[src/rtl/riscv_pkg.sv]
// Shared fetch-side types: data width, fetch FSM states and the queued {pc,inst} entry.
package riscv_pkg;
  localparam int XLEN = 32;

  typedef enum logic [1:0] {
    IDLE = 2'd0,
    REQ  = 2'd1,
    WAIT = 2'd2
  } fetch_state_e;

  typedef struct packed {
    logic [XLEN-1:0] pc;
    logic [XLEN-1:0] inst;
  } fetch_entry_t;
endpackage

[src/rtl/inst_fifo.sv]
// Small power-of-two instruction queue; flush empties it and overrides push/pop.
module inst_fifo #(
  parameter int DEPTH = 2,
  parameter int WIDTH = 64
) (
  input  logic                     clk,
  input  logic                     rst,
  input  logic                     flush,
  input  logic                     push,
  input  logic [WIDTH-1:0]         push_data,
  input  logic                     pop,
  output logic [WIDTH-1:0]         head_data,
  output logic [$clog2(DEPTH):0]   count
);
  localparam int PW = $clog2(DEPTH);
  localparam int CW = PW + 1;

  logic [DEPTH-1:0][WIDTH-1:0] mem;
  logic [PW-1:0]               wr_ptr, rd_ptr;
  logic                        do_pop;

  assign do_pop = pop && (count != '0);

  // Pointers wrap naturally because DEPTH is a power of two.
  always_ff @(posedge clk) begin
    if (rst || flush) begin
      wr_ptr <= '0;
      rd_ptr <= '0;
      count  <= '0;
    end else begin
      if (push)   wr_ptr <= wr_ptr + 1'b1;
      if (do_pop) rd_ptr <= rd_ptr + 1'b1;
      count <= count + CW'(push) - CW'(do_pop);
    end
  end

  always_ff @(posedge clk) begin
    if (!rst && !flush && push) mem[wr_ptr] <= push_data;
  end

  // Empty queue presents zeros so stale storage never leaks to the decoder.
  assign head_data = (count != '0) ? mem[rd_ptr] : '0;
endmodule

[src/rtl/ifetch_buffer.sv]
// Instruction fetch: one outstanding memory read at a time, results queued for decode.
module ifetch_buffer
  import riscv_pkg::*;
#(
  parameter int DEPTH = 2
) (
  input  logic            clk,
  input  logic            rst,
  input  logic [XLEN-1:0] pc_in_data,
  output logic            pc_stall,
  input  logic            redirect,
  output logic            mem_req_valid,
  output logic [XLEN-1:0] mem_req_addr,
  input  logic            mem_req_ready,
  input  logic            mem_rsp_valid,
  input  logic [XLEN-1:0] mem_rsp_data,
  output logic            inst_valid,
  output logic [XLEN-1:0] inst_data,
  output logic [XLEN-1:0] inst_pc,
  input  logic            inst_ready
);
  localparam int CW = $clog2(DEPTH) + 1;

  fetch_state_e    state, state_n;
  logic            discard, discard_n;
  logic [XLEN-1:0] addr_q, addr_n;
  logic [CW-1:0]   count;
  logic [CW:0]     occ;
  logic            free;
  logic            push;
  fetch_entry_t    push_entry, head_entry;

  // An in-flight fetch already owns a slot, so it counts against occupancy.
  assign occ  = {1'b0, count} + {{CW{1'b0}}, (state != IDLE)};
  assign free = occ < (CW+1)'(DEPTH);

  always_comb begin
    state_n       = state;
    discard_n     = discard;
    addr_n        = addr_q;
    pc_stall      = 1'b1;
    mem_req_valid = 1'b0;
    push          = 1'b0;
    case (state)
      IDLE: begin
        if (free && !redirect) begin
          addr_n   = pc_in_data;
          pc_stall = 1'b0;
          state_n  = REQ;
        end
      end
      REQ: begin
        mem_req_valid = 1'b1;
        if (redirect)      discard_n = 1'b1;
        if (mem_req_ready) state_n   = WAIT;
      end
      WAIT: begin
        if (mem_rsp_valid) begin
          push      = !discard && !redirect;
          discard_n = 1'b0;
          state_n   = IDLE;
        end else if (redirect) begin
          discard_n = 1'b1;
        end
      end
      default: state_n = IDLE;
    endcase
    if (rst) pc_stall = 1'b1;
  end

  always_ff @(posedge clk) begin
    if (rst) begin
      state   <= IDLE;
      discard <= 1'b0;
      addr_q  <= '0;
    end else begin
      state   <= state_n;
      discard <= discard_n;
      addr_q  <= addr_n;
    end
  end

  assign mem_req_addr = addr_q;
  assign push_entry   = '{pc: addr_q, inst: mem_rsp_data};

  inst_fifo #(
    .DEPTH (DEPTH),
    .WIDTH (2*XLEN)
  ) u_fifo (
    .clk       (clk),
    .rst       (rst),
    .flush     (redirect),
    .push      (push),
    .push_data (push_entry),
    .pop       (inst_valid && inst_ready),
    .head_data (head_entry),
    .count     (count)
  );

  assign inst_valid = (count != '0);
  assign inst_data  = head_entry.inst;
  assign inst_pc    = head_entry.pc;
endmodule

[config.mk]
export PLATFORM = ihp-sg13g2
export DESIGN_NAME = ifetch_buffer
export DESIGN_NICKNAME = d
export VERILOG_FILES = /design/src/rtl/riscv_pkg.sv /design/src/rtl/inst_fifo.sv /design/src/rtl/ifetch_buffer.sv
export SDC_FILE = /design/constraint.sdc
export NUM_CORES = 1
export LEC_CHECK = 0
export BUFFER_PORTS_ARGS = -buffer_cell sg13g2_buf_2
export CAP_MARGIN = 15
export CORE_MARGIN = 18
export CORE_UTILIZATION = 59
export CTS_CLUSTER_DIAMETER = 30
export CTS_CLUSTER_SIZE = 7
export DETAILED_ROUTE_END_ITERATION = 7
export PLACE_DENSITY_LB_ADDON = 0.15
export SETUP_SLACK_MARGIN = 0.3
export SLEW_MARGIN = 20
export SYNTH_ARGS = -nofsm -noshare
export SYNTH_HDL_FRONTEND = slang
export SYNTH_SLANG_ARGS = --single-unit
export TNS_END_PERCENT = 5
[constraint.sdc]
create_clock -name clk -period 1.8 [get_ports clk]
set_clock_uncertainty 0.05 [all_clocks]
set_input_delay 0.36 -clock clk [delete_from_list [all_inputs] [get_ports clk]]
set_output_delay 0.36 -clock clk [all_outputs]
set_load 0.02 [all_outputs]
==> results.cfg, run 1 <==
[placed_design]
gp_congestion = 0.561
dp.cells = 1025
port_buffers = 168
dp_slack_ns = 0.137
dp.final_hpwl_mm = 19.8

[cts]
clockBufferDepth = 3
cts_hold_buf = 0
cts_root_buf = buf_8
cts_buffers = 49
worstSkewPairLatency_ns = 0.37
cts_sinks = 167
clk_pin_slew_ns = 0.03
cts.htree.levels = 5
cts_tree = built

[hold_path]
worstHoldPathType = input pin to flop
min_from = pc_in_data[17]

[floorplan]
die_h_um = 191
taps = 0
core_um2 = 23300
io_pins = 169
die_x_um = 191
rows = 40
die-area_um2 = 36300
start_util_pct = 60.5

[layout]
antenna_cells = 0
stdcell_count = 1093
regArea_um2 = 8190
fillCellCount = 846
area_growth_syn_to_layout_pct = 33.4
nets = 1158
drive_gt1_share_pct = 26.5
multi_input_area_um2 = 5210

[synth]
ys_types = 23
synth_area_um2 = 14100
synth.largest_area_cell = dfrbpq_1
netlist.area_leader.share_pct = 58.0
ys.warnings.count = 1
syn_avg_cell_area_um2 = 21.0
synthCells = 672
ys_seq_elements = 167
synth.area.top_cells = dfrbpq_1, mux2_1, nand2_1, a21oi_1, nand2b_1
seq_area_frac_synth_pct = 58.0

[worst_setup_path]
critical_path.top_delay_family = buffers and inverters
cp_num_buf_inv = 4
arrival_ns = 1.15
critical_path_required_ns = 1.39
worst_setup_path_start_kind = flop
worstReg2RegStart = state[1]
end_kind = primary output
path_common_cell = buf_2
crit_type = flop to primary output
max_stage_delay_ns = 0.22
critPathLaunch = u_fifo.rd_ptr
reg2reg_slack_ns = 0.32
path_max_fanout = 6
worstPathCellList = buf_8 -> buf_1 -> buf_2 -> nand2b_1 -> a21oi_1 -> buf_2
slowest_stage = dfrbpq_2

[global_route]
grt_pass1_wl_mm = 41.3
grt_max_degree = 17
track_usage_pct = 9.83
first_global_vias = 6112
antenna_found_initial = 0
grt-ovfl-total = 0

[drt]
wl_per_cell_um = 24.6
drt_iter0_drc = 327
vias_per_cell = 5.13
drt_pre_antenna_iters = 4
routed_wl_mm = 26.8
via_count = 5608
route.detailed.drc = 0
final_antenna_net_count = 0

[pwr]
irDropWorstVdd_mv = 16.3
power.density_nw_per_um2 = 509
leakage_nw = 436

[sta]
fin_ws_ns = 0.242
finalCriticalPeriod_ns = 1.56
drv_fanout = 1
max_clock_freq_mhz = 642
hold_viol = 0
fin_crit_sh_pct = 86.6
worst_pin_slew_ns = 0.242
setup_viol = 0
rsz0062_at_grt = true
tns_ns = 0
maxSlewHeadroom_pct = 90.4
slew_violations = 0

[status]
violations = fanout limit
run_status = finished with violations

[run]
drv_cap = 0
-- placed cells by master (no fill, tap or decap), types with 19 or more instances in the layout --
master,n
buf_8,56
mux2_1,125
a21oi_1,79
nand2_1,128
a21oi_2,19
buf_2,172
buf_1,43
nand2b_1,66
dfrbpq_1,164
tiehi,167
-- sequential cells by signal (all words and copies together), names as in the netlist --
| name | flops |
|---|---|
| mem_req_addr | 32 |
| discard | 1 |
| u_fifo.count | 2 |
| u_fifo.mem | 128 |
| u_fifo.rd_ptr | 1 |
| state | 2 |
| u_fifo.wr_ptr | 1 |
-- power by group --
group          switching [mW]  internal [mW]  total [mW]
registers              0.0808           5.27        5.35
logic                   0.208          0.177       0.385
clock network            1.20           2.65        3.85
total                    1.49           8.10        9.59
-- through the flow --
step                      util (%)  total power, mW  area [um^2]  hold slack [ns]
after floorplan                  -             5.61        15300            0.249
after global placement        71.1             5.75        16600            0.258
after detailed placement      71.1             5.76        16600            0.260
after CTS                     79.8             9.61        18600           0.0864
after global routing          80.8             9.85        18800           0.0899
final                         80.8             9.59        18800            0.110
-- cells by family (layout without fill, tap and decap cells) --
group	Yosys count	in the layout	share of synthesized area, %
muxes	129	129	16.6
buffers and inverters	54	309	5.79
other	1	167	0.0515
DFF	167	167	58.0
xor gates and xnor gates	3	3	0.309
and+or+nand+nor	214	214	12.4
AOI/OAI and AO/OA	104	104	6.78
-- worst register-to-register path, stage delays in order, from the launching register on --
cell and delay (ns):
dfrbpq_1 0.26, nand2_2 0.08, nor4_2 0.18, nand3b_1 0.21, buf_2 0.18, buf_1 0.21, mux2_1 0.19
-- metal layers --
metal   GRT usage, %  up-vias  wire [um]
Metal5             0        -          0
Metal4         0.136        0        385
Metal3          15.2       64      11300
Metal2          25.1     2463      15200
Metal1             -     3081          -
-- final cells by class --
cell class	count	area share, %
Multi-Input combinational cell	450	27.7
Timing Repair Buffer	250	14.1
Sequential cell	167	43.5
Clock inverter	7	0.202
Tie cell	167	6.44
Inverter	3	0.0868
Clock buffer	49	7.99
-- timing repair --
item,4_1_cts,5_1_grt
setup endpoints to repair,66,108
gates cloned,0,0
setup buffers,7,5
endpoints found under the hold margin,0,0
gates resized for setup,71,29
pin swaps,8,6
-- final timing paths --
| path | cells past startpoint | endpoint |
|---|---|---|
| setup / recovery | 6 | inst_data[18] |
| hold / removal | 3 | mem_req_addr[17] |
| setup reg to reg | 6 | u_fifo.mem[76] |
| hold reg to reg | 1 | u_fifo.mem[23] |
-- synthesized netlist by cell type, drive strengths merged --
cell type  count
nor4           2
tiehi          1
xnor2          3
nand3b         2
or4            2
mux2         129
nor2b          3
nand2b        66
a21oi         98
o21ai          3
nor2           4
a221oi         2
a22oi          1
nand2        131
inv            3
dfrbpq       167
or3            1
buf           51
and2           3
(Power assumes the default switching activity.)
==> inputs of run 2 (changes only) <==
--- a/config.mk
+++ b/config.mk
@@ -8,12 +8,12 @@
 export BUFFER_PORTS_ARGS = -buffer_cell sg13g2_buf_2
 export CAP_MARGIN = 15
 export CORE_MARGIN = 18
-export CORE_UTILIZATION = 59
+export CORE_UTILIZATION = 40
 export CTS_CLUSTER_DIAMETER = 30
 export CTS_CLUSTER_SIZE = 7
 export DETAILED_ROUTE_END_ITERATION = 7
 export PLACE_DENSITY_LB_ADDON = 0.15
-export SETUP_SLACK_MARGIN = 0.3
+export SETUP_SLACK_MARGIN = 0.02
 export SLEW_MARGIN = 20
 export SYNTH_ARGS = -nofsm -noshare
 export SYNTH_HDL_FRONTEND = slang
==> results.cfg, run 2 (synthesized netlist as in run 1, its figures left out) <==
[status]
run_status = finished with violations
violations = fanout limit

[drt]
routed_wl_mm = 25.8
via_count = 5405
final_antenna_net_count = 0
drt_iter0_drc = 133
dr_wl_metal4_um = 33
vias_per_cell = 5.00
drt_pre_antenna_iters = 4
wl_per_cell_um = 23.9
metal2_length_mm = 13.8
wl_metal3_mm = 12.0
route.detailed.drc = 0

[hold_path]
worstHoldPathType = input pin to flop
hold_path_end = mem_req_addr[16]
hold_depth = 3
min_from = pc_in_data[16]

[cts]
worstSkewPairLatency_ns = 0.37
cts_sinks = 167
cts.htree.levels = 5
clk_pin_slew_ns = 0.03
cts_root_buf = buf_8
cts_tree = built
clockBufferDepth = 3
cts_buffers = 49
cts_hold_buf = 0
cts_resized = 4
post-cts-setup-buffers = 0

[global_route]
grt_max_degree = 17
grt-ovfl-total = 0
grt_pass1_wl_mm = 40.4
track_usage_pct = 6.97
antenna_found_initial = 0
first_global_vias = 5994

[layout]
final_common_cell = buf_2
drive_gt1_share_pct = 23.4
area_growth_syn_to_layout_pct = 28.9
final_cell_mix = buf_2, tiehi, dfrbpq_1
max_flop_register = u_fifo.mem
nets = 1145
stdcell_count = 1080
fillCellCount = 1935
largest_register_ffs = 128
antenna_cells = 0

[floorplan]
die_x_um = 224
rows = 49
start_util_pct = 40.7
die_h_um = 224
taps = 0
die-area_um2 = 50100
core_um2 = 34700
io_pins = 169

[worst_setup_path]
reg2reg_slack_ns = 0.35
slowest_stage = dfrbpq_2
critPathLaunch = u_fifo.rd_ptr
path_common_cell = buf_2
worstPathCellList = buf_2 -> buf_1 -> nand2b_1 -> a21oi_1 -> buf_2
worst_setup_path_start_kind = flop
path_max_fanout = 8
crit_type = flop to primary output
end_kind = primary output
worst_r2r_endpoint = u_fifo.mem[91]
worstReg2RegStart = state[1]
critical_path_required_ns = 1.39
arrival_ns = 1.24
reg2reg_depth = 6
max_stage_delay_ns = 0.22

[sta]
tns_ns = 0
worst_pin_slew_ns = 0.258
maxSlewHeadroom_pct = 89.7
fin_crit_sh_pct = 91.9
max_clock_freq_mhz = 605
setup_viol = 0
finalCriticalPeriod_ns = 1.65
hold_viol = 0
drv_fanout = 1
holdWs_ns = 0.108
rsz0062_at_grt = false
slew_violations = 0

[pwr]
leakage_nw = 1140
p_sw_mw = 1.47
pwr-share-comb_pct = 3.9
swShare_pct = 15.4
p_int_mw = 8.09
p_clk_share_pct = 40.2
irDropWorstVdd_mv = 5.22
seqPwrFrac_pct = 55.9
power.total_mw = 9.57
power.density_nw_per_um2 = 527

[placed_design]
dp.cells = 1024
gp_congestion = 0.543
port_buffers = 168
dp.final_hpwl_mm = 20.1

[run]
drv_cap = 0
## run 2: cell count changes in the layout (fill, tap and decap cells not counted), moves of 4 or more
cell / before / now
buf_8: 56 / 34
buf_4: 10 / 6
a21oi_2: 19 / 0
a21oi_1: 79 / 98
buf_2: 172 / 186
## run 2: layout make-up
class	count	area [um^2]	area share, %
Clock buffer	49	1500	8.28
Clock inverter	7	38.1	0.210
Inverter	3	16.3	0.0899
Multi-Input combinational cell	450	5100	28.1
Sequential cell	167	8180	45.0
Tie cell	167	1210	6.67
Timing Repair Buffer	237	2120	11.7
## run 2: metrics by stage
| step | area (um^2) | util, % | setup slack (ns) |
|---|---|---|---|
| after floorplan | 15300 | - | 0.421 |
| after global placement | 16600 | 47.9 | 0.196 |
| after detailed placement | 16600 | 47.9 | 0.166 |
| after CTS | 18100 | 52.3 | 0.0551 |
| after global routing | 18200 | 52.4 | 0.0254 |
| final | 18200 | 52.4 | 0.146 |
## run 2: worst max path at each step
stage	endpoint	slack, ns
6_report	inst_pc[12]	0.15
5_1_grt	inst_pc[12]	0.03
4_1_cts	inst_pc[19]	0.06
3_5_place_dp	u_fifo.mem[96]	0.17
3_3_place_gp	u_fifo.mem[84]	0.20
2_1_floorplan	pc_stall	0.42
## run 2: worst max-delay path: cells and delay by family, from the launching register on
kind	cells	cell delay, ns
DFF	1	0.22
AOI/OAI and AO/OA	1	0.12
buffers and inverters	3	0.42
and+or+nand+nor	1	0.12
## run 2: power by group through the flow
stage	sequential (mW)	combinational, mW	clock [mW]
floorplan	5.39	0.222	0
global placement	5.39	0.365	0
detailed placement	5.39	0.368	0
CTS	5.35	0.372	3.92
global route	5.36	0.419	4.09
finish	5.35	0.371	3.85
## run 2: per-layer routing
layer	track usage, %	share of wire (%)
Metal2	16.6	53
Metal5	0	0.012
Metal4	0	0.13
Metal3	11.8	47
==> inputs of run 3 (changes only) <==
--- a/config.mk
+++ b/config.mk
@@ -5,15 +5,15 @@
 export SDC_FILE = /design/constraint.sdc
 export NUM_CORES = 1
 export LEC_CHECK = 0
-export BUFFER_PORTS_ARGS = -buffer_cell sg13g2_buf_2
 export CAP_MARGIN = 15
-export CORE_MARGIN = 18
+export CORE_MARGIN = 17
 export CORE_UTILIZATION = 40
 export CTS_CLUSTER_DIAMETER = 30
 export CTS_CLUSTER_SIZE = 7
 export DETAILED_ROUTE_END_ITERATION = 7
+export DONT_BUFFER_PORTS = 1
 export PLACE_DENSITY_LB_ADDON = 0.15
-export SETUP_SLACK_MARGIN = 0.02
+export SETUP_SLACK_MARGIN = 0.05
 export SLEW_MARGIN = 20
 export SYNTH_ARGS = -nofsm -noshare
 export SYNTH_HDL_FRONTEND = slang
==> results.cfg, run 3 (synthesized netlist as in run 1, its figures left out) <==
[status]
run_status = finished with violations
violations = fanout limit

[floorplan]
taps = 0
die_h_um = 222
io_pins = 169
start_util_pct = 40.7
die-area_um2 = 49200
rows = 49
core_um2 = 34700
die_x_um = 222

[pwr]
leakage_nw = 1210
p_int_mw = 8.04
p_clk_share_pct = 40.6
swShare_pct = 15.4
seqPwrFrac_pct = 56.7
irDropWorstVdd_mv = 10.0
p_sw_mw = 1.46
pwr-share-comb_pct = 2.7
power.total_mw = 9.50
power.density_nw_per_um2 = 561

[cts]
clk_pin_slew_ns = 0.03
cts.htree.levels = 5
worstSkewPairLatency_ns = 0.37
clockBufferDepth = 3
cts_hold_buf = 0
post-cts-setup-buffers = 0
cts_sinks = 167
cts_buffers = 49
cts_root_buf = buf_8
cts_tree = built

[worst_setup_path]
worst_setup_path_start_kind = flop
worstPathCellList = nor2_2 -> buf_8 -> buf_1 -> a21oi_1
max_stage_delay_ns = 0.26
slowest_stage = a21oi_1
critical_path_required_ns = 1.39
reg2reg_depth = 6
cp_num_buf_inv = 2
cp.depth = 4
critical_path.top_delay_family = buffers and inverters
crit_type = flop to primary output
arrival_ns = 1.25
path_max_fanout = 8
end_kind = primary output

[run]
drv_cap = 0

[hold_path]
worstHoldPathType = input pin to flop
hold_depth = 1

[layout]
nets = 993
antenna_cells = 0
stdcell_count = 928
final_cell_mix = tiehi, dfrbpq_1, nand2_1
area_growth_syn_to_layout_pct = 20.2
largest_register_ffs = 128
fin_area_um2 = 16900
drive_gt1_share_pct = 12.7
max_flop_register = u_fifo.mem
final_common_cell = tiehi

[sta]
slew_violations = 0
hold_viol = 0
setup_viol = 0
max_clock_freq_mhz = 602
rsz0062_at_grt = true
worst_pin_slew_ns = 0.310
maxSlewHeadroom_pct = 87.6
finalCriticalPeriod_ns = 1.66
tns_ns = 0
fin_crit_sh_pct = 92.3
drv_fanout = 1

[global_route]
track_usage_pct = 7.13
grt_max_degree = 40
first_global_vias = 5464
grt_pass1_wl_mm = 39.8
grt-ovfl-total = 0
antenna_found_initial = 0

[placed_design]
dp.final_hpwl_mm = 20.6
dp.cells = 872
place_area_um2 = 15300
gp_congestion = 0.528
port_buffers = 0

[drt]
routed_wl_mm = 26.4
final_antenna_net_count = 0
via_count = 5100
vias_per_cell = 5.50
wl_per_cell_um = 28.5
drt_pre_antenna_iters = 6
drt_iter0_drc = 143
route.detailed.drc = 0
==> run 3: power groups by stage <==
stage          logic, mW  clock network, mW  registers [mW]
6_report           0.259               3.86            5.38
5_1_grt            0.294               4.08            5.40
4_1_cts            0.250               3.92            5.39
3_5_place_dp       0.246                  0            5.43
3_3_place_gp       0.239                  0            5.42
2_1_floorplan      0.222                  0            5.39
==> run 3: path summary, 6_finish.rpt <==
check | slack (ns) | start | endpoint
setup / recovery | 0.14 | u_fifo.count[0] | inst_data[17]
setup reg to reg | 0.33 | state[1] | u_fifo.mem[126]
hold / removal | 0.01 | rst | mem_req_addr[2]
hold reg to reg | 0.27 | u_fifo.mem[117] | u_fifo.mem[117]
==> run 3: layout make-up <==
class / instances / area, um^2
Clock inverter: 7 / 38.1
Fill cell: 1944 / 17700
Timing Repair Buffer: 85 / 755
Clock buffer: 49 / 1500
Inverter: 3 / 16.3
Tie cell: 167 / 1210
Sequential cell: 167 / 8180
Multi-Input combinational cell: 450 / 5240
==> run 3: what timing repair did <==
| item | in CTS | in global routing |
|---|---|---|
| endpoints found under the setup margin | 46 | 51 |
| resized for setup | 5 | 29 |
| pin swaps | 0 | 0 |
==> run 3: metal layers <==
layer / vias up / track usage [%] / wire (um)
Metal3: 14 / 11.5 / 11700
Metal2: 2340 / 17.7 / 14700
Metal1: 2746 / - / -
Metal4: 0 / 0 / 62
Metal5: - / 0 / 0
==> run 3: through the flow <==
| stage | setup slack [ns] | hold WS (ns) | util [%] |
|---|---|---|---|
| 2_1_floorplan | 0.421 | 0.249 | - |
| 3_3_place_gp | 0.292 | 0.259 | 44.0 |
| 3_5_place_dp | 0.253 | 0.260 | 44.0 |
| 4_1_cts | 0.00373 | 0.00522 | 48.5 |
| 5_1_grt | 0.0206 | 0.00284 | 48.9 |
| 6_report | 0.138 | 0.0107 | 48.9 |
